This run uses the ASAP7 PDK with modified .lib files. The gates' delay, capacitance and power values were changed, so the results differ from those of the original ASAP7. The other PDK files (.lef, .gds, wire RC) are unchanged.

==> config.mk <==
export PLATFORM = asap7
export DESIGN_NAME = x161_chain_sequencer
export DESIGN_NICKNAME = d
export VERILOG_FILES = /design/src/rtl/x161_seq_pkg.sv /design/src/rtl/x161_prescaler.sv /design/src/rtl/x161_chain_sequencer.sv
export SDC_FILE = /design/constraint.sdc
export NUM_CORES = 1
export LEC_CHECK = 0
export ABC_AREA = 1
export BUFFER_PORTS_ARGS = -buffer_cell BUFx2_ASAP7_75t_R
export CAP_MARGIN = 30
export CORE_AREA = 0.8 0.8 5.6 6.3
export CORNER = TC
export CTS_CLUSTER_SIZE = 12
export DETAILED_ROUTE_END_ITERATION = 8
export DIE_AREA = 0 0 6.4 7.1
export PLACE_DENSITY = 0.83
export SYNTH_ARGS = -nofsm -noshare
export SYNTH_HDL_FRONTEND = slang
export SYNTH_HIERARCHICAL = 1
export SYNTH_MINIMUM_KEEP_SIZE = 0
export SYNTH_SLANG_ARGS = --single-unit
export TC_NLDM_LIB_FILES = /design/modified/asap7sc7p5t_AO_RVT_TT_nldm_211120.lib /design/modified/asap7sc7p5t_INVBUF_RVT_TT_nldm_220122.lib /design/modified/asap7sc7p5t_OA_RVT_TT_nldm_211120.lib /design/modified/asap7sc7p5t_SIMPLE_RVT_TT_nldm_211120.lib /design/modified/asap7sc7p5t_SEQ_RVT_TT_nldm_220123.lib
==> constraint.sdc <==
# times in ps, capacitances in fF
create_clock -name CP -period 220 [get_ports CP]
set_clock_uncertainty 5 [all_clocks]
set_input_delay 66 -clock CP [delete_from_list [all_inputs] [get_ports CP]]
set_output_delay 66 -clock CP [all_outputs]
set_load 10 [all_outputs]
==> src/rtl/x161_seq_pkg.sv <==
// x161_seq_pkg: shared types and helpers for the 74161 chain sequencer.
// Contents: state_t FSM encoding, STAGE_W (bits per counter stage), all_ones(w) mask helper.
package x161_seq_pkg;
    localparam int STAGE_W = 4;
    typedef enum logic [1:0] {IDLE, LOAD, RUN, DONE} state_t;
    function automatic logic [63:0] all_ones(input int w);
        return (64'd1 << w) - 64'd1;
    endfunction
endpackage

==> src/rtl/x161_prescaler.sv <==
// x161_prescaler: tick divider for the chain sequencer, built only with X161_PRESCALE_EN.
// Ports: CP clock, CR async active-low reset, clr restarts the divide period,
//        div selects a tick every div+1 cycles, tick is the combinational enable pulse.
`ifdef X161_PRESCALE_EN
module x161_prescaler #(
    parameter int PRESC_W = 4
) (
    input  logic               CP,
    input  logic               CR,
    input  logic               clr,
    input  logic [PRESC_W-1:0] div,
    output logic               tick
);
    logic [PRESC_W-1:0] cnt_q, cnt_d;
    assign tick = (cnt_q == div);
    always_comb cnt_d = (clr || tick) ? '0 : cnt_q + 1'b1;
    always_ff @(posedge CP or negedge CR)
        if (!CR) cnt_q <= '0;
        else cnt_q <= cnt_d;
endmodule
`endif

==> src/rtl/x161_chain_sequencer.sv <==
// x161_chain_sequencer: one-shot/periodic timer controller for a cascade of 74161 counters.
// Optional feature macro: X161_PRESCALE_EN (RUN actions only on prescaler ticks).
// Ports: CP clock; CR async active-low reset; start/stop/pause/periodic control;
//        preset start value; presc_div prescaler select; q_in chain Q (stage 0 in LSBs);
//        cnt_cr_n/cnt_pe_n/cnt_cep/cnt_cet/cnt_d chain controls; busy/done/wrap status.
module x161_chain_sequencer
    import x161_seq_pkg::*;
#(
    parameter int N_STAGE = 2,
    parameter int PRESC_W = 4
) (
    input  logic                         CP,
    input  logic                         CR,
    input  logic                         start,
    input  logic                         stop,
    input  logic                         pause,
    input  logic                         periodic,
    input  logic [STAGE_W*N_STAGE-1:0]   preset,
    input  logic [PRESC_W-1:0]           presc_div,
    input  logic [STAGE_W*N_STAGE-1:0]   q_in,
    output logic                         cnt_cr_n,
    output logic                         cnt_pe_n,
    output logic                         cnt_cep,
    output logic                         cnt_cet,
    output logic [STAGE_W*N_STAGE-1:0]   cnt_d,
    output logic                         busy,
    output logic                         done,
    output logic                         wrap
);
    localparam int W = STAGE_W * N_STAGE;
    localparam logic [W-1:0] MAX = W'(all_ones(W));

    state_t         state_q, state_d;
    logic [W-1:0]   preset_q, preset_d;
    logic           periodic_q, periodic_d;
    logic           busy_q, busy_d, done_q, done_d, wrap_q, wrap_d, cr_n_q, cr_n_d;
    logic           tick, max, act, accept;

    assign accept = (state_q == IDLE) && start && !stop;

`ifdef X161_PRESCALE_EN
    x161_prescaler #(.PRESC_W(PRESC_W)) u_presc (
        .CP   (CP),
        .CR   (CR),
        .clr  (accept),
        .div  (presc_div),
        .tick (tick)
    );
`else
    logic unused_presc_div;
    assign unused_presc_div = ^presc_div;
    assign tick = 1'b1;
`endif

    // act: a RUN cycle where the chain is allowed to move (tick present, not paused)
    assign max      = (q_in == MAX);
    assign act      = (state_q == RUN) && tick && !pause;
    assign cnt_pe_n = !((state_q == LOAD) || (act && max && periodic_q));
    assign cnt_cep  = act && !max;
    assign cnt_cet  = cnt_cep;
    assign cnt_d    = preset_q;
    assign cnt_cr_n = cr_n_q;
    assign busy     = busy_q;
    assign done     = done_q;
    assign wrap     = wrap_q;

    always_comb begin
        state_d    = state_q;
        preset_d   = preset_q;
        periodic_d = periodic_q;
        if (accept) begin
            state_d    = LOAD;
            preset_d   = preset;
            periodic_d = periodic;
        end else if (stop && state_q != IDLE) state_d = IDLE;
        else if (state_q == LOAD) state_d = RUN;
        else if (state_q == DONE) state_d = IDLE;
        else if (act && max && !periodic_q) state_d = DONE;
        busy_d = (state_d == LOAD) || (state_d == RUN);
        done_d = (state_q == DONE) && !stop;
        wrap_d = act && max && periodic_q && !stop;
        cr_n_d = !(stop && state_q != IDLE);
    end

    always_ff @(posedge CP or negedge CR)
        if (!CR) begin
            state_q    <= IDLE;
            preset_q   <= '0;
            periodic_q <= 1'b0;
            busy_q     <= 1'b0;
            done_q     <= 1'b0;
            wrap_q     <= 1'b0;
            cr_n_q     <= 1'b1;
        end else begin
            state_q    <= state_d;
            preset_q   <= preset_d;
            periodic_q <= periodic_d;
            busy_q     <= busy_d;
            done_q     <= done_d;
            wrap_q     <= wrap_d;
            cr_n_q     <= cr_n_d;
        end
endmodule

==> asap7_excerpts/config.mk <==
# Some lines of asap7/config.mk
# A value set with ?= is a default, which the design's own settings replace.
export DONT_USE_CELLS          = *x1p*_ASAP7* *xp*_ASAP7*
export DONT_USE_CELLS          += SDF* ICG*
export PLACE_DENSITY ?= 0.60
export MIN_ROUTING_LAYER       ?= M2
export MIN_CLK_ROUTING_LAYER   ?= M4
export MAX_ROUTING_LAYER       ?= M7
==> asap7_excerpts/tech.lef <==
# Some lines of asap7/lef/asap7_tech_1x_201209.lef
LAYER M1
  TYPE ROUTING ;
  DIRECTION VERTICAL ;
  PITCH 0.036 ;
  WIDTH 0.018 ;
END M1
LAYER M2
  TYPE ROUTING ;
  DIRECTION HORIZONTAL ;
  WIDTH 0.018 ;
  PITCH 0.045 0.036 ;
END M2
LAYER M3
  TYPE ROUTING ;
  DIRECTION VERTICAL ;
  PITCH 0.036 ;
  WIDTH 0.018 ;
END M3
LAYER M4
  TYPE ROUTING ;
  DIRECTION HORIZONTAL ;
  PITCH 0.048 ;
  WIDTH 0.024 ;
END M4
LAYER M5
  TYPE ROUTING ;
  DIRECTION VERTICAL ;
  PITCH 0.048 ;
  WIDTH 0.024 ;
END M5
LAYER M6
  TYPE ROUTING ;
  DIRECTION HORIZONTAL ;
  PITCH 0.064 ;
  WIDTH 0.032 ;
END M6
LAYER M7
  TYPE ROUTING ;
  DIRECTION VERTICAL ;
  PITCH 0.064 ;
  WIDTH 0.032 ;
  TYPE ROUTING ;
  DIRECTION VERTICAL ;
END M7
# Some lines of asap7/lef/asap7sc7p5t_28_R_1x_220121a.lef
SITE asap7sc7p5t
  CLASS CORE ;
  SIZE 0.054 BY 0.270 ;
END asap7sc7p5t
==> asap7_excerpts/setRC.tcl <==
# Some lines of asap7/setRC.tcl
# kohm/um and fF/um, for estimates until the routed wires are extracted.
set_layer_rc -layer M2 -resistance 4.62311E-02 -capacitance 1.84542E-01
set_layer_rc -layer M3 -resistance 3.63251E-02 -capacitance 1.53955E-01
set_layer_rc -layer M4 -resistance 2.03083E-02 -capacitance 1.89434E-01
set_layer_rc -layer M5 -resistance 1.93005E-02 -capacitance 1.71593E-01
set_layer_rc -layer M6 -resistance 1.18619E-02 -capacitance 1.76146E-01
set_layer_rc -layer M7 -resistance 1.25311E-02 -capacitance 1.47030E-01
set_wire_rc -signal -resistance 3.23151E-02 -capacitance 1.73323E-01
set_wire_rc -clock -resistance 5.13971E-02 -capacitance 1.44549E-01
==> asap7_excerpts/modified/cells.lib <==
/* modified .lib (not the original values) */
/* An excerpt, not the whole library; the values are the modified ones that the flow read. It holds,
   for a selection of cell families, the type with the most instances after synthesis of the first
   run. Some cells of the worst setup path after layout of the first run are included. Some of that
   path's arcs have their delay table, with only the index points near the path's slews and loads.
   The other tables are samples, cut to their first index points. All files have the units and
   conditions of the first. Other cells, attributes and tables are omitted. */
/* /design/modified/asap7sc7p5t_INVBUF_RVT_TT_nldm_220122.lib (modified) */
library (asap7sc7p5t_INVBUF_RVT_TT_nldm_211120) {
  delay_model : table_lookup;
  capacitive_load_unit (1,ff);
  leakage_power_unit : "1pW";
  time_unit : "1ps";
  voltage_unit : "1V";
  input_threshold_pct_fall : 50;
  input_threshold_pct_rise : 50;
  nom_voltage : 0.7;
  output_threshold_pct_fall : 50;
  output_threshold_pct_rise : 50;
  slew_lower_threshold_pct_fall : 10;
  slew_lower_threshold_pct_rise : 10;
  slew_upper_threshold_pct_fall : 90;
  slew_upper_threshold_pct_rise : 90;
  lu_table_template (delay_template_7x7_x1) {
    variable_1 : input_net_transition;
    variable_2 : total_output_net_capacitance;
  }
  cell (BUFx12f_ASAP7_75t_R) {
    area : 0.26244;
    leakage_power () {
      value : 1129.59;
    }
    pin (Y) {
      direction : output;
      function : "A";
    }
    pin (A) {
      direction : input;
      capacitance : 2.90517;
      rise_capacitance : 2.90517;
      fall_capacitance : 2.90335;
    }
  }
  cell (BUFx6f_ASAP7_75t_R) {
    area : 0.1458;
    pin (Y) {
      direction : output;
      function : "A";
      timing () {
        related_pin : "A";
        timing_sense : positive_unate;
        timing_type : combinational;
        cell_fall (delay_template_7x7_x1) {
          index_1 ("5, 10, 20");
          index_2 ("2.88, 5.76, 11.52");
          values ( \
            "10.7819, 12.3109, 14.8676", \
            "12.0263, 13.5566, 16.1184", \
            "14.4571, 15.9657, 18.5278" \
          );
        }
      }
    }
    pin (A) {
      direction : input;
      capacitance : 1.49156;
      rise_capacitance : 1.4901;
      fall_capacitance : 1.49156;
    }
  }
  cell (INVx1_ASAP7_75t_R) {
    area : 0.04374;
    leakage_power () {
      value : 59.8558;
    }
    pin (Y) {
      direction : output;
      function : "!A";
      timing () {
        related_pin : "A";
        timing_sense : negative_unate;
        timing_type : combinational;
        cell_rise (delay_template_7x7_x1) {
          index_1 ("20, 40");
          index_2 ("0.72, 1.44, 2.88");
          values ( \
            "9.85422, 12.9783, 17.9899", \
            "13.3364, 17.5938, 24.0007" \
          );
        }
      }
    }
    pin (A) {
      direction : input;
      capacitance : 0.700519;
      rise_capacitance : 0.700519;
      fall_capacitance : 0.700201;
    }
  }
}
/* /design/modified/asap7sc7p5t_OA_RVT_TT_nldm_211120.lib (modified) */
library (asap7sc7p5t_OA_RVT_TT_nldm_211120) {
  lu_table_template (delay_template_7x7_x1) {
    variable_1 : input_net_transition;
    variable_2 : total_output_net_capacitance;
  }
  cell (OA21x2_ASAP7_75t_R) {
    area : 0.10206;
    leakage_power () {
      value : 216.943;
    }
    pin (Y) {
      direction : output;
      function : "(A1 * B) + (A2 * B)";
      timing () {
        related_pin : "A1";
        timing_sense : positive_unate;
        timing_type : combinational;
        cell_rise (delay_template_7x7_x1) {
          index_1 ("5, 10");
          index_2 ("1.44, 2.88");
          values ( \
            "15.9865, 18.7817", \
            "17.1392, 19.9324" \
          );
        }
      }
    }
    pin (A1) {
      direction : input;
      capacitance : 0.471481;
      rise_capacitance : 0.465073;
      fall_capacitance : 0.471481;
    }
    pin (A2) {
      direction : input;
      capacitance : 0.497157;
      rise_capacitance : 0.496335;
      fall_capacitance : 0.497157;
    }
    pin (B) {
      direction : input;
      capacitance : 0.486756;
      rise_capacitance : 0.486756;
      fall_capacitance : 0.480344;
    }
  }
}
/* /design/modified/asap7sc7p5t_SIMPLE_RVT_TT_nldm_211120.lib (modified) */
library (asap7sc7p5t_SIMPLE_RVT_TT_nldm_211120) {
  lu_table_template (delay_template_7x7_x1) {
    variable_1 : input_net_transition;
    variable_2 : total_output_net_capacitance;
  }
  power_lut_template (power_template_7x7_x1) {
    variable_1 : input_transition_time;
    variable_2 : total_output_net_capacitance;
  }
  cell (AND2x2_ASAP7_75t_R) {
    area : 0.08748;
    leakage_power () {
      value : 179.743;
    }
    pin (Y) {
      direction : output;
      function : "(A * B)";
      internal_power () {
        related_pin : "B";
        rise_power (power_template_7x7_x1) {
          index_1 ("5, 10, 20");
          index_2 ("1.44, 2.88, 5.76");
          values ( \
            "0.154085, 0.161061, 0.168204", \
            "0.151109, 0.158008, 0.165315", \
            "0.145748, 0.149752, 0.156124" \
          );
        }
      }
    }
    pin (A) {
      direction : input;
      capacitance : 0.391494;
      rise_capacitance : 0.391494;
      fall_capacitance : 0.380783;
    }
    pin (B) {
      direction : input;
      capacitance : 0.426321;
      rise_capacitance : 0.42608;
      fall_capacitance : 0.426321;
    }
  }
  cell (AND3x4_ASAP7_75t_R) {
    area : 0.20412;
    pin (Y) {
      direction : output;
      function : "(A * B * C)";
      timing () {
        related_pin : "A";
        timing_sense : positive_unate;
        timing_type : combinational;
        cell_rise (delay_template_7x7_x1) {
          index_1 ("10, 20, 40");
          index_2 ("2.88, 5.76");
          values ( \
            "15.2737, 17.5923", \
            "16.9222, 19.3186", \
            "20.0689, 22.4367" \
          );
        }
      }
    }
    pin (A) {
      direction : input;
      capacitance : 0.805878;
      rise_capacitance : 0.804731;
      fall_capacitance : 0.805878;
    }
    pin (B) {
      direction : input;
      capacitance : 0.771803;
      rise_capacitance : 0.771803;
      fall_capacitance : 0.742261;
    }
    pin (C) {
      direction : input;
      capacitance : 0.797681;
      rise_capacitance : 0.797681;
      fall_capacitance : 0.767281;
    }
  }
  cell (NAND2x1_ASAP7_75t_R) {
    area : 0.08748;
    leakage_power () {
      value : 92.1479;
    }
    pin (Y) {
      direction : output;
      function : "(!A) + (!B)";
      internal_power () {
        related_pin : "B";
        rise_power (power_template_7x7_x1) {
          index_1 ("5, 10");
          index_2 ("0.72, 1.44");
          values ( \
            "0.131849, 0.137093", \
            "0.126662, 0.130771" \
          );
        }
      }
    }
    pin (A) {
      direction : input;
      capacitance : 0.851557;
      rise_capacitance : 0.851557;
      fall_capacitance : 0.820415;
    }
    pin (B) {
      direction : input;
      capacitance : 0.851685;
      rise_capacitance : 0.850405;
      fall_capacitance : 0.851685;
    }
  }
  cell (NAND3x1_ASAP7_75t_R) {
    area : 0.16038;
    pin (Y) {
      direction : output;
      function : "(!A) + (!B) + (!C)";
      timing () {
        related_pin : "A";
        timing_sense : negative_unate;
        timing_type : combinational;
        cell_fall (delay_template_7x7_x1) {
          index_1 ("5, 10");
          index_2 ("0.72, 1.44");
          values ( \
            "4.20382, 5.46266", \
            "5.1067, 6.34932" \
          );
        }
      }
    }
    pin (A) {
      direction : input;
      capacitance : 1.11248;
      rise_capacitance : 1.11154;
      fall_capacitance : 1.11248;
    }
    pin (B) {
      direction : input;
      capacitance : 1.08388;
      rise_capacitance : 1.08388;
      fall_capacitance : 1.03817;
    }
    pin (C) {
      direction : input;
      capacitance : 1.03888;
      rise_capacitance : 1.03888;
      fall_capacitance : 0.988845;
    }
  }
  cell (TIEHIx1_ASAP7_75t_R) {
    area : 0.04374;
    leakage_power () {
      value : 0.780381;
    }
    pin (H) {
      direction : output;
      function : "1";
    }
  }
  cell (XOR2x2_ASAP7_75t_R) {
    area : 0.16038;
    leakage_power () {
      value : 217.758;
    }
    pin (Y) {
      direction : output;
      function : "(A * !B) + (!A * B)";
      timing () {
        related_pin : "A";
        timing_sense : positive_unate;
        timing_type : combinational;
        when : "!B";
        cell_rise (delay_template_7x7_x1) {
          index_1 ("5, 10");
          index_2 ("1.44, 2.88, 5.76");
          values ( \
            "17.246, 20.1708, 25.1835", \
            "18.1491, 21.072, 26.0846" \
          );
        }
      }
    }
    pin (A) {
      direction : input;
      capacitance : 0.764295;
      rise_capacitance : 0.696492;
      fall_capacitance : 0.764295;
    }
    pin (B) {
      direction : input;
      capacitance : 0.806786;
      rise_capacitance : 0.806786;
      fall_capacitance : 0.8004;
    }
  }
}
/* /design/modified/asap7sc7p5t_SEQ_RVT_TT_nldm_220123.lib (modified) */
library (asap7sc7p5t_SEQ_RVT_TT_nldm_220123) {
  lu_table_template (delay_template_7x7) {
    variable_1 : input_net_transition;
    variable_2 : total_output_net_capacitance;
  }
  power_lut_template (passive_power_template_7x1) {
    variable_1 : input_transition_time;
  }
  cell (DFFASRHQNx1_ASAP7_75t_R) {
    area : 0.37908;
    leakage_power () {
      value : 340.495;
    }
    pin (QN) {
      direction : output;
      function : "IQN";
      timing () {
        related_pin : "CLK";
        timing_sense : non_unate;
        timing_type : rising_edge;
        cell_fall (delay_template_7x7) {
          index_1 ("10, 20, 40");
          index_2 ("1.44, 2.88");
          values ( \
            "55.6678, 64.1192", \
            "58.7917, 67.2448", \
            "64.0602, 72.5157" \
          );
        }
      }
    }
    pin (CLK) {
      direction : input;
      capacitance : 0.421238;
      rise_capacitance : 0.421238;
      fall_capacitance : 0.419597;
      internal_power () {
        when : "(!D * !RESETN * !SETN * !QN)";
        rise_power (passive_power_template_7x1) {
          index_1 ("5, 10");
          values ( \
            "0.144188, 0.142618" \
          );
        }
      }
    }
    pin (D) {
      direction : input;
      capacitance : 0.511128;
      rise_capacitance : 0.511128;
      fall_capacitance : 0.508467;
    }
    pin (RESETN) {
      direction : input;
      capacitance : 0.673209;
      rise_capacitance : 0.673209;
      fall_capacitance : 0.670965;
    }
    pin (SETN) {
      direction : input;
      capacitance : 0.9823;
      rise_capacitance : 0.980288;
      fall_capacitance : 0.9823;
    }
    ff (IQN,IQNN) {
      clear : "!SETN";
      clocked_on : "CLK";
      next_state : "!D";
      preset : "!RESETN";
    }
  }
}
(results with the modified .lib)
* Cells and area after synthesis of the first run, for the excerpt's cell types
Instances and area:
- INVx1 | number 18, area 0.787 sq um
- DFFASRHQNx1 | number 15, area 5.686 sq um
- NAND2x1 | number 15, area 1.312 sq um
- AND2x2 | number 12, area 1.050 sq um
- OA21x2 | number 9, area 0.919 sq um
- NAND3x1 | number 2, area 0.321 sq um
- BUFx12f | number 1, area 0.262 sq um
- XOR2x2 | number 1, area 0.160 sq um
- BUFx6f | number 1, area 0.146 sq um
- TIEHIx1 | number 1, area 0.044 sq um
- other types (6) | number 7, area 0.671 sq um
- total | number 82, area 11.358 sq um

* Worst setup path after layout of the first run, arc by arc
Extracted parasitics: loads include the wires, and delays are computed at the effective capacitance, not at the whole load.
Start of the path: path type register to output, clock arrival at the launching flip-flop 28.2 ps
Arcs:
- DFFASRHQNx1 | timing arc CLK to QN, edges rise to fall, wire delay to the input 0.0 ps, input transition 16.7 ps, fanout 2, load 1.68 fF, arc delay 59.1 ps, arrival at the output 87.3 ps
- INVx1 | timing arc A to Y, edges fall to rise, wire delay to the input 0.1 ps, input transition 27.6 ps, fanout 2, load 1.40 fF, arc delay 14.5 ps, arrival at the output 101.9 ps
- AND3x4 | timing arc A to Y, edges rise to rise, wire delay to the input 0.1 ps, input transition 16.6 ps, fanout 3, load 2.93 fF, arc delay 16.3 ps, arrival at the output 118.3 ps
- NAND3x1 | timing arc A to Y, edges rise to fall, wire delay to the input 0.4 ps, input transition 8.5 ps, fanout 1, load 0.66 fF, arc delay 4.7 ps, arrival at the output 123.4 ps
- AND2x2 | timing arc B to Y, edges fall to fall, wire delay to the input 0.1 ps, input transition 6.8 ps, fanout 1, load 1.72 fF, arc delay 11.5 ps, arrival at the output 134.9 ps
- BUFx6f | timing arc A to Y, edges fall to fall, wire delay to the input 0.2 ps, input transition 6.4 ps, fanout 1, load 10.11 fF, arc delay 14.0 ps, arrival at the output 149.2 ps
End of the path: arrival 150.1 ps, required time 149.0 ps, path slack -1.1 ps

(results with the modified .lib)
==> summary.txt, run 1 <==
Run status
  • Status: complete, but fails checks
  • Failing checks: negative setup slack

Global route
  • GRT Util Overall: 0.05957
  • Largest net degree at the start of global routing: 21
  • Global-route wire length before repair: 344 um
  • GRT overflow: 0
  • Vias in the first global route: 924

Layout
  • Share of cells above drive strength 1: 0.5109
  • # diodes: 0
  • Final net count: 164
  • Area grow syn2layout: 46.08%
  • Commonest non-fill, non-tap cell in the layout: BUFx2
  • Commonest non-fill, non-tap cells in the layout: BUFx2, INVx1, NAND2x1, DFFASRHQNx1, TIEHIx1
  • Design area: 16.59 um2

Floorplanning
  • Row cnt: 20
  • I/O pin cnt: 41
  • Die ar.: 45.44 um2
  • Die width: 6.400 um
  • Die height: 7.100 um
  • Initial Util: 0.4426
  • Core area: 25.66 um2

Clock tree
  • H-tree depth reported by CTS: 1
  • CTS Hold Bufs: 0
  • Clk slew on worst S/H paths: 17 ps
  • Max clock buf depth: 2
  • CTS tree: done
  • Later-pin clock latency in the skew report: 29 ps
  • Root cell of the clock tree: BUFx2
  • TritonCTS Buffers: 3
  • CTS sink count: 15

Timing
  • Post-route setup TNS: -1.111 ps
  • Rel. slew slack: 0.8412
  • Final period utilization: 1.005
  • Setup ws final: -1.111 ps
  • Tightest Pin Transition: 50.82 ps
  • Slew Viols, Final: 0
  • Final setup viols: 1
  • Period minus WS final: 221.1 ps
  • Final Hold Vio Count: 0
  • F_max: 4.523 GHz
  • RSZ-0062 raised after global routing: yes

Setup path
  • Worst-path fanout max: 3
  • Crit Reg-Reg Startpoint: state_q[1]
  • Worst path required time: 149 ps
  • Reg2reg setup slack: 62 ps
  • Worst r2r dst: cnt_d[2]
  • FF-to-FF path depth: 5
  • Startpoint Class: flop
  • Worst Setup End Kind: output port
  • Crit path DAT: 150 ps
  • Crit path kind: flop to output port

Drt
  • DRT antenna net count: 0
  • Vias/cell: 4.650
  • Drt drc: 0
  • Wire per inst: 1.085 um
  • Final wirelength: 192 um
  • DR iter-0 viols: 9
  • Vias: 823
  • Pre-antenna DRT Iters: 2

Logic synthesis
  • XOR/XNOR Fraction of Synth Area: 0.01412
  • Simple-gate share of the synthesized area: 0.2824
  • Library cells used by synthesis: 16
  • Primary FF master, synth: DFFASRHQNx1
  • Mean post-synth cell area: 0.1385 um2
  • Largest family of logic cells by synthesized area: simple AND/OR/NAND/NOR gates
  • Post-synth top area share: 0.5006
  • Yosys warning count: 32
  • Sequential share of the synthesized area: 0.5006
  • Post-synth ARST share: 1.000
  • Synth Cell Area: 11.36 um2
  • Adder-Cell Fraction of Synth Area: 0
  • Synth area leaders: DFFASRHQNx1, NAND2x1, AND2x2
  • Syn Inst Count: 82
  • Compound-Gate Fraction of Synth Area: 0.08087
  • Largest area contributor in the netlist: DFFASRHQNx1
  • Number of synthesized register bits: 15

Placed design
  • Cell Area, Placed: 15.51 um2
  • Gpl congestion: 0.4945
  • Port bufs: 36
  • HPWL Detailed: 168.2 um

Power and ir drop
  • Leakage: 15.90 nW
  • Maximum vdd drop: 4.527 mV
  • Power Total: 0.1882 mW
  • Pwr dens: 11,340 nW/um2

Flow run
  • MaxCap Viol Count: 0

Worst hold path
  • HP Class: primary input to asynchronous set/reset pin
[power by group]
part	internal, mW	total, mW	switching [mW]
combinational	0.0283	0.0973	0.0690
sequential	0.0449	0.0534	0.00845
clock	0.0133	0.0375	0.0242
total	0.0865	0.188	0.102
[per-layer routing]
layer,routed length [um],global-route usage,vias to the layer above
M1,-,-,333
M2,54,0.09661,412
M3,98,0.1297,47
M4,12,0.01389,31
M5,26,0.05294,0
M6,0,0,0
M7,0,0,-
[cells by family after synthesis]
group,after synthesis
flip-flops,15
XOR/XNOR,1
AO/OA/AOI/OAI,9
AND/OR/NAND/NOR,34
other,1
buffers and inverters,22
[final cells by class]
cell class / count / area, um2
Fill cell: 151 / 9.069
Clock buffer: 4 / 0.3353
Tap cell: 40 / 1.166
Tie cell: 15 / 0.6561
Inverter: 19 / 0.8602
Timing Repair Buffer: 40 / 3.426
Sequential cell: 15 / 5.686
Multi-Input combinational cell: 44 / 4.461
[cell usage after synthesis, types with 2 or more instances]
master / number
INVx1: 18
DFFASRHQNx1: 15
NAND2x1: 15
AND2x2: 12
OA21x2: 9
AND3x1: 2
NAND3x1: 2
[worst max path at each step]
stage,startpoint,endpoint,slack [ps],cells after the start
global route,state_q[1],cnt_pe_n,-9,5
detailed placement,q_in[3],cnt_cep,-3,7
finish,state_q[1],cnt_pe_n,-1,5
floorplan,q_in[3],cnt_cet,7,6
CTS,state_q[1],cnt_pe_n,-2,5
global placement,q_in[3],cnt_cep,-2,7
[flip-flops by register name, summed over array words and instances, names as in the netlist]
name        count
done            1
periodic_q      1
state_q         2
cnt_d           8
wrap            1
busy            1
cnt_cr_n        1
[metrics by stage]
step | hold WS [ps] | utilization | worst slack, ps | std cells
after floorplan | 36.20 | - | 7.229 | 96
after global placement | 52.10 | 0.6045 | -1.676 | 171
after detailed placement | 52.78 | 0.6045 | -2.832 | 171
after CTS | 25.69 | 0.6386 | -1.779 | 178
after global routing | 24.98 | 0.6466 | -8.817 | 177
final | 25.98 | 0.6466 | -1.111 | 177
[critical path: stages, from the launching register on]
cell	delay, ps
DFFASRHQNx1	59
INVx1	14
AND3x4	16
NAND3x1	5
AND2x2	11
BUFx6f	14
[timing repair]
item / CTS / global route
gates cloned: 0 / 0
resized for setup: 9 / 4
pin swaps: 3 / 1
setup buffers: 3 / 0
setup endpoints to repair: 3 / 3
Power figures use the tool's default switching activity.
==> run 2, diff against run 1 <==
CORE_AREA = 0.8 0.8 5.5 6.1   (was 0.8 0.8 5.6 6.3)
DIE_AREA = 0 0 6.3 6.9   (was 0 0 6.4 7.1)
MAX_ROUTING_LAYER = M5   (was default)
PLACE_DENSITY = 0.87   (was 0.83)
clock period = 286 ps   (was 220 ps; I/O delays follow)
(results with the modified .lib)
==> run 2 against run 1 <==
The run now ends clean. Clock power shrank 22%. Wire length shrank 6.8%. Non-clock buffer count shrank 4. Sequential share of layout area grew 2.3 points. Critical path type unchanged.
==> summary.txt, run 2 (synthesis gave the netlist of run 1 again) <==
Power and ir drop
  • Power Total: 0.1417 mW
  • Maximum vdd drop: 3.346 mV
  • NetSw: 0.07736 mW
  • Comb power frac: 0.500
  • Internal: 0.06434 mW
  • Pwr dens: 9109 nW/um2
  • Clock share of power: 0.205
  • Seq pwr share: 0.295
  • Leakage: 12.65 nW
  • Switching share of power: 0.5459

Global route
  • Vias in the first global route: 766
  • Largest net degree at the start of global routing: 21
  • GRT Util Overall: 0.06691
  • Global-route wire length before repair: 288 um
  • GRT overflow: 0

Clock tree
  • Later-pin clock latency in the skew report: 29 ps
  • Max clock buf depth: 2
  • CTS tree: done
  • Resized Gates After CTS: 0
  • H-tree depth reported by CTS: 1
  • CTS Hold Bufs: 0
  • CTS sink count: 15
  • Root cell of the clock tree: BUFx2
  • Post-CTS setup buffers: 0
  • TritonCTS Buffers: 3
  • Clk slew on worst S/H paths: 18 ps

Timing
  • F_max: 3.687 GHz
  • Slew Viols, Final: 0
  • Tightest Pin Transition: 49.62 ps
  • Period minus WS final: 271.2 ps
  • Rel. slew slack: 0.8449
  • Post-route setup TNS: 0 ps
  • Setup ws final: 14.80 ps
  • Final period utilization: 0.9483
  • Final Hold Vio Count: 0
  • Final setup viols: 0
  • RSZ-0062 raised after global routing: no

Flow run
  • MaxCap Viol Count: 0

Floorplanning
  • Row cnt: 19
  • Die height: 6.900 um
  • Core area: 23.82 um2
  • Die width: 6.300 um
  • Die ar.: 43.47 um2
  • I/O pin cnt: 41
  • Initial Util: 0.4767

Drt
  • Drt drc: 0
  • Final wirelength: 179 um
  • Wire per inst: 1.047 um
  • M4 routed WL: 12 um
  • Pre-antenna DRT Iters: 3
  • WL M2: 51 um
  • Vias/cell: 4.596
  • Top Layer Used: M5
  • M3 WL: 89 um
  • DR iter-0 viols: 5
  • DRT antenna net count: 0
  • Vias: 786

Layout
  • # diodes: 0
  • Commonest non-fill, non-tap cells in the layout: BUFx2, INVx1, NAND2x1, DFFASRHQNx1, TIEHIx1
  • Commonest non-fill, non-tap cell in the layout: BUFx2
  • Area grow syn2layout: 36.97%
  • Final net count: 160
  • Max FFs per register: 8
  • Share of cells above drive strength 1: 0.4887
  • Fillers: 137
  • Final Non-Filler Cells: 171

Placed design
  • Gpl congestion: 0.5080
  • HPWL Detailed: 154.8 um
  • Placement Setup Slack: 22.43 ps
  • Port bufs: 36
  • Dpl cells: 167

Setup path
  • Worst-path fanout max: 5
  • Startpoint Class: flop
  • Worst r2r dst: cnt_d[3]
  • FF-to-FF path depth: 3
  • Reg2reg setup slack: 127 ps
  • Worst Setup End Kind: output port
  • Crit path kind: flop to output port
  • Worst path required time: 195 ps
  • Crit Reg-Reg Startpoint: state_q[0]
  • Crit path DAT: 180 ps

Run status
  • Status: finished clean

Worst hold path
  • HP Class: primary input to asynchronous set/reset pin
-- run 2: changes by cell type in the layout (fill, tap and decap cells not counted), sizes merged --
cell	before	now
BUF	44	40
-- run 2: metal layers --
layer	vias up	GRT usage
M1	325	-
M6	0	-
M4	30	0.01047
M3	49	0.1062
M5	0	0.05728
M7	-	-
M2	382	0.07979
-- run 2: power groups by stage --
| stage | Clock [mW] | Combinational (mW) | Sequential (mW) |
|---|---|---|---|
| 4_1_cts | 0.0294 | 0.0713 | 0.0419 |
| 2_1_floorplan | 0 | 0.0593 | 0.0415 |
| 3_3_place_gp | 0 | 0.0703 | 0.0422 |
| 3_5_place_dp | 0 | 0.0712 | 0.0424 |
| 5_1_grt | 0.0317 | 0.0736 | 0.0423 |
| 6_report | 0.0291 | 0.0709 | 0.0418 |
-- run 2: cell type report --
type	instances	area, um2	area share
tap	38	1.108	0.07123
clock buffer	4	0.3353	0.02156
multi-input combinational	44	4.287	0.2755
inverter	19	0.8602	0.05530
tie	15	0.6561	0.04217
sequential	15	5.686	0.3655
timing repair buffer	36	2.624	0.1687
-- run 2: how the worst max path moves through the flow --
stage / startpoint / slack, ps / cells after the start / endpoint
2_1_floorplan: q_in[3] / 19 / 6 / cnt_cet
3_3_place_gp: q_in[3] / 23 / 7 / cnt_cep
3_5_place_dp: q_in[3] / 22 / 7 / cnt_cep
4_1_cts: state_q[1] / 14 / 5 / cnt_pe_n
5_1_grt: state_q[1] / 6 / 5 / cnt_pe_n
6_report: state_q[1] / 15 / 5 / cnt_pe_n
-- run 2: worst max-delay path, cell delays in order, from the launching register on --
cell	delay, ps
DFFASRHQNx1	71
INVx1	18
AND3x1	22
NAND3x1	7
AND2x2	10
BUFx2	22
-- run 2: stage by stage --
step / instance area, um2 / hold WS, ps / util
finish: 15.56 / 45.26 / 0.6530
global route: 15.56 / 44.55 / 0.6530
CTS: 15.56 / 45.86 / 0.6530
detailed placement: 15.22 / 52.31 / 0.6389
global placement: 15.22 / 52.13 / 0.6389
floorplan: 11.97 / 50.95 / -
==> run 3, diff against run 2 <==
CTS_BUF_LIST = BUFx4_ASAP7_75t_R BUFx8_ASAP7_75t_R   (was default)
(results with the modified .lib)
==> run 3 against run 2 <==
Worst setup slack got worse by 3.6 ps. Final area rose by 0.19%. Clock-buffer cell count fell by 1. Wire length rose by 1.7%. Sequential power barely moved. Register-to-register slack barely moved. Total power rose by 2.0%. Die area did not move. Clock power rose by 9.3%. Global-route usage barely moved. Critical endpoint unchanged. Combinational power barely moved. First-iteration DRC count fell by 40%. Largest power group unchanged.
==> summary.txt, run 3 (synthesis gave the netlist of run 1 again) <==
Run status
  • Status: finished clean

Global route
  • Most Used Layer, Global Route: M3
  • GR Util M2: 0.08319
  • Global-route wire length before repair: 294 um
  • GR Util M4: 0.01332
  • Vias in the first global route: 761
  • GRT M3 Usage: 0.1091
  • Largest net degree at the start of global routing: 21
  • GRT overflow: 0
  • GRT Util Overall: 0.06711

Clock tree
  • Later-pin clock latency in the skew report: 33 ps
  • Clk slew on worst S/H paths: 13 ps
  • Resized Gates After CTS: 0
  • CTS tree: done
  • Root cell of the clock tree: BUFx4
  • CTS Hold Bufs: 0
  • TritonCTS Buffers: 3
  • Post-CTS setup buffers: 0
  • CTS sink count: 15
  • Max clock buf depth: 2
  • H-tree depth reported by CTS: 1

Worst hold path
  • HP Class: primary input to asynchronous set/reset pin

Timing
  • Final setup viols: 0
  • Post-route setup TNS: 0 ps
  • Slew Viols, Final: 0
  • F_max: 3.640 GHz
  • Tightest Pin Transition: 49.92 ps
  • Setup ws final: 11.24 ps
  • Final period utilization: 0.9607
  • RSZ-0062 raised after global routing: no
  • Final Hold Vio Count: 0
  • Period minus WS final: 274.8 ps
  • Rel. slew slack: 0.8440

Setup path
  • Startpoint Class: flop
  • Worst Setup End Kind: output port
  • Crit path kind: flop to output port
  • FF-to-FF path depth: 3
  • Crit Reg-Reg Startpoint: state_q[0]
  • Worst r2r dst: cnt_d[4]
  • Reg2reg setup slack: 128 ps
  • Worst-path fanout max: 5
  • Crit path DAT: 184 ps
  • Worst path required time: 195 ps

Layout
  • # diodes: 0
  • Commonest non-fill, non-tap cell in the layout: BUFx2
  • Design area: 15.59 um2
  • Final net count: 160
  • Fillers: 139
  • Share of cells above drive strength 1: 0.4887
  • Sequential cell area: 5.686 um2
  • Multi-input gate area: 4.287 um2
  • Area grow syn2layout: 37.22%
  • Commonest non-fill, non-tap cells in the layout: BUFx2, INVx1, NAND2x1, DFFASRHQNx1, TIEHIx1
  • Final core occ: 0.6542
  • Max FFs per register: 8

Drt
  • Wire per inst: 1.064 um
  • Vias: 802
  • DRT antenna net count: 0
  • DR iter-0 viols: 3
  • Pre-antenna DRT Iters: 2
  • Drt drc: 0
  • Final wirelength: 182 um
  • Vias/cell: 4.690

Floorplanning
  • Core area: 23.82 um2
  • Die ar.: 43.47 um2
  • I/O pin cnt: 41
  • Die width: 6.300 um
  • Row cnt: 19
  • Die height: 6.900 um
  • Initial Util: 0.4767

Placed design
  • Placement Setup Slack: 22.43 ps
  • Gpl congestion: 0.5080
  • HPWL Detailed: 154.8 um
  • Cell Area, Placed: 15.22 um2
  • Port bufs: 36

Power and ir drop
  • Leakage: 12.74 nW
  • Maximum vdd drop: 3.283 mV
  • Pwr dens: 9274 nW/um2

Flow run
  • MaxCap Viol Count: 0
run 3: cell count changes in the layout (fill, tap and decap cells not counted), sizes merged:
cell and delta:
BUF -1, INV +1
run 3: stage by stage:
step / instances / hold slack, ps / total power [mW]
5_1_grt: 171 / 44.11 / 0.1500
3_3_place_gp: 167 / 52.13 / 0.1125
3_5_place_dp: 167 / 52.31 / 0.1136
6_report: 171 / 43.15 / 0.1445
4_1_cts: 171 / 44.60 / 0.1449
2_1_floorplan: 96 / 50.95 / 0.1008
run 3: power by group:
part           switching (mW)  internal, mW
registers             0.00724        0.0347
clock network          0.0198        0.0120
logic                  0.0512        0.0196
total                  0.0782        0.0663
run 3: final cells by class:
class | count | area share
multi-input combinational | 44 | 0.2750
clock inverter | 1 | 0.003742
tie | 15 | 0.04210
inverter | 19 | 0.05519
tap | 38 | 0.07109
clock buffer | 3 | 0.01964
sequential | 15 | 0.3648
timing repair buffer | 36 | 0.1684
run 3: critical path, cell delays in order, from the launching register on:
cell and delay, ps:
DFFASRHQNx1 70, INVx1 18, AND3x1 22, NAND3x1 7
AND2x2 10, BUFx2 22
run 3: worst max-delay path by stage:
stage | from | end | slack [ps] | depth (start not counted)
2_1_floorplan | q_in[3] | cnt_cet | 19 | 6
3_3_place_gp | q_in[3] | cnt_cep | 23 | 7
3_5_place_dp | q_in[3] | cnt_cep | 22 | 7
4_1_cts | state_q[1] | cnt_pe_n | 11 | 5
5_1_grt | state_q[1] | cnt_pe_n | 4 | 5
6_report | state_q[1] | cnt_pe_n | 11 | 5
run 3: routing by layer:
metal  wire, um  vias up
M7            0        -
M6            0        0
M5           24        0
M4           11       31
M3           91       45
M2           54      401
M1            -      325
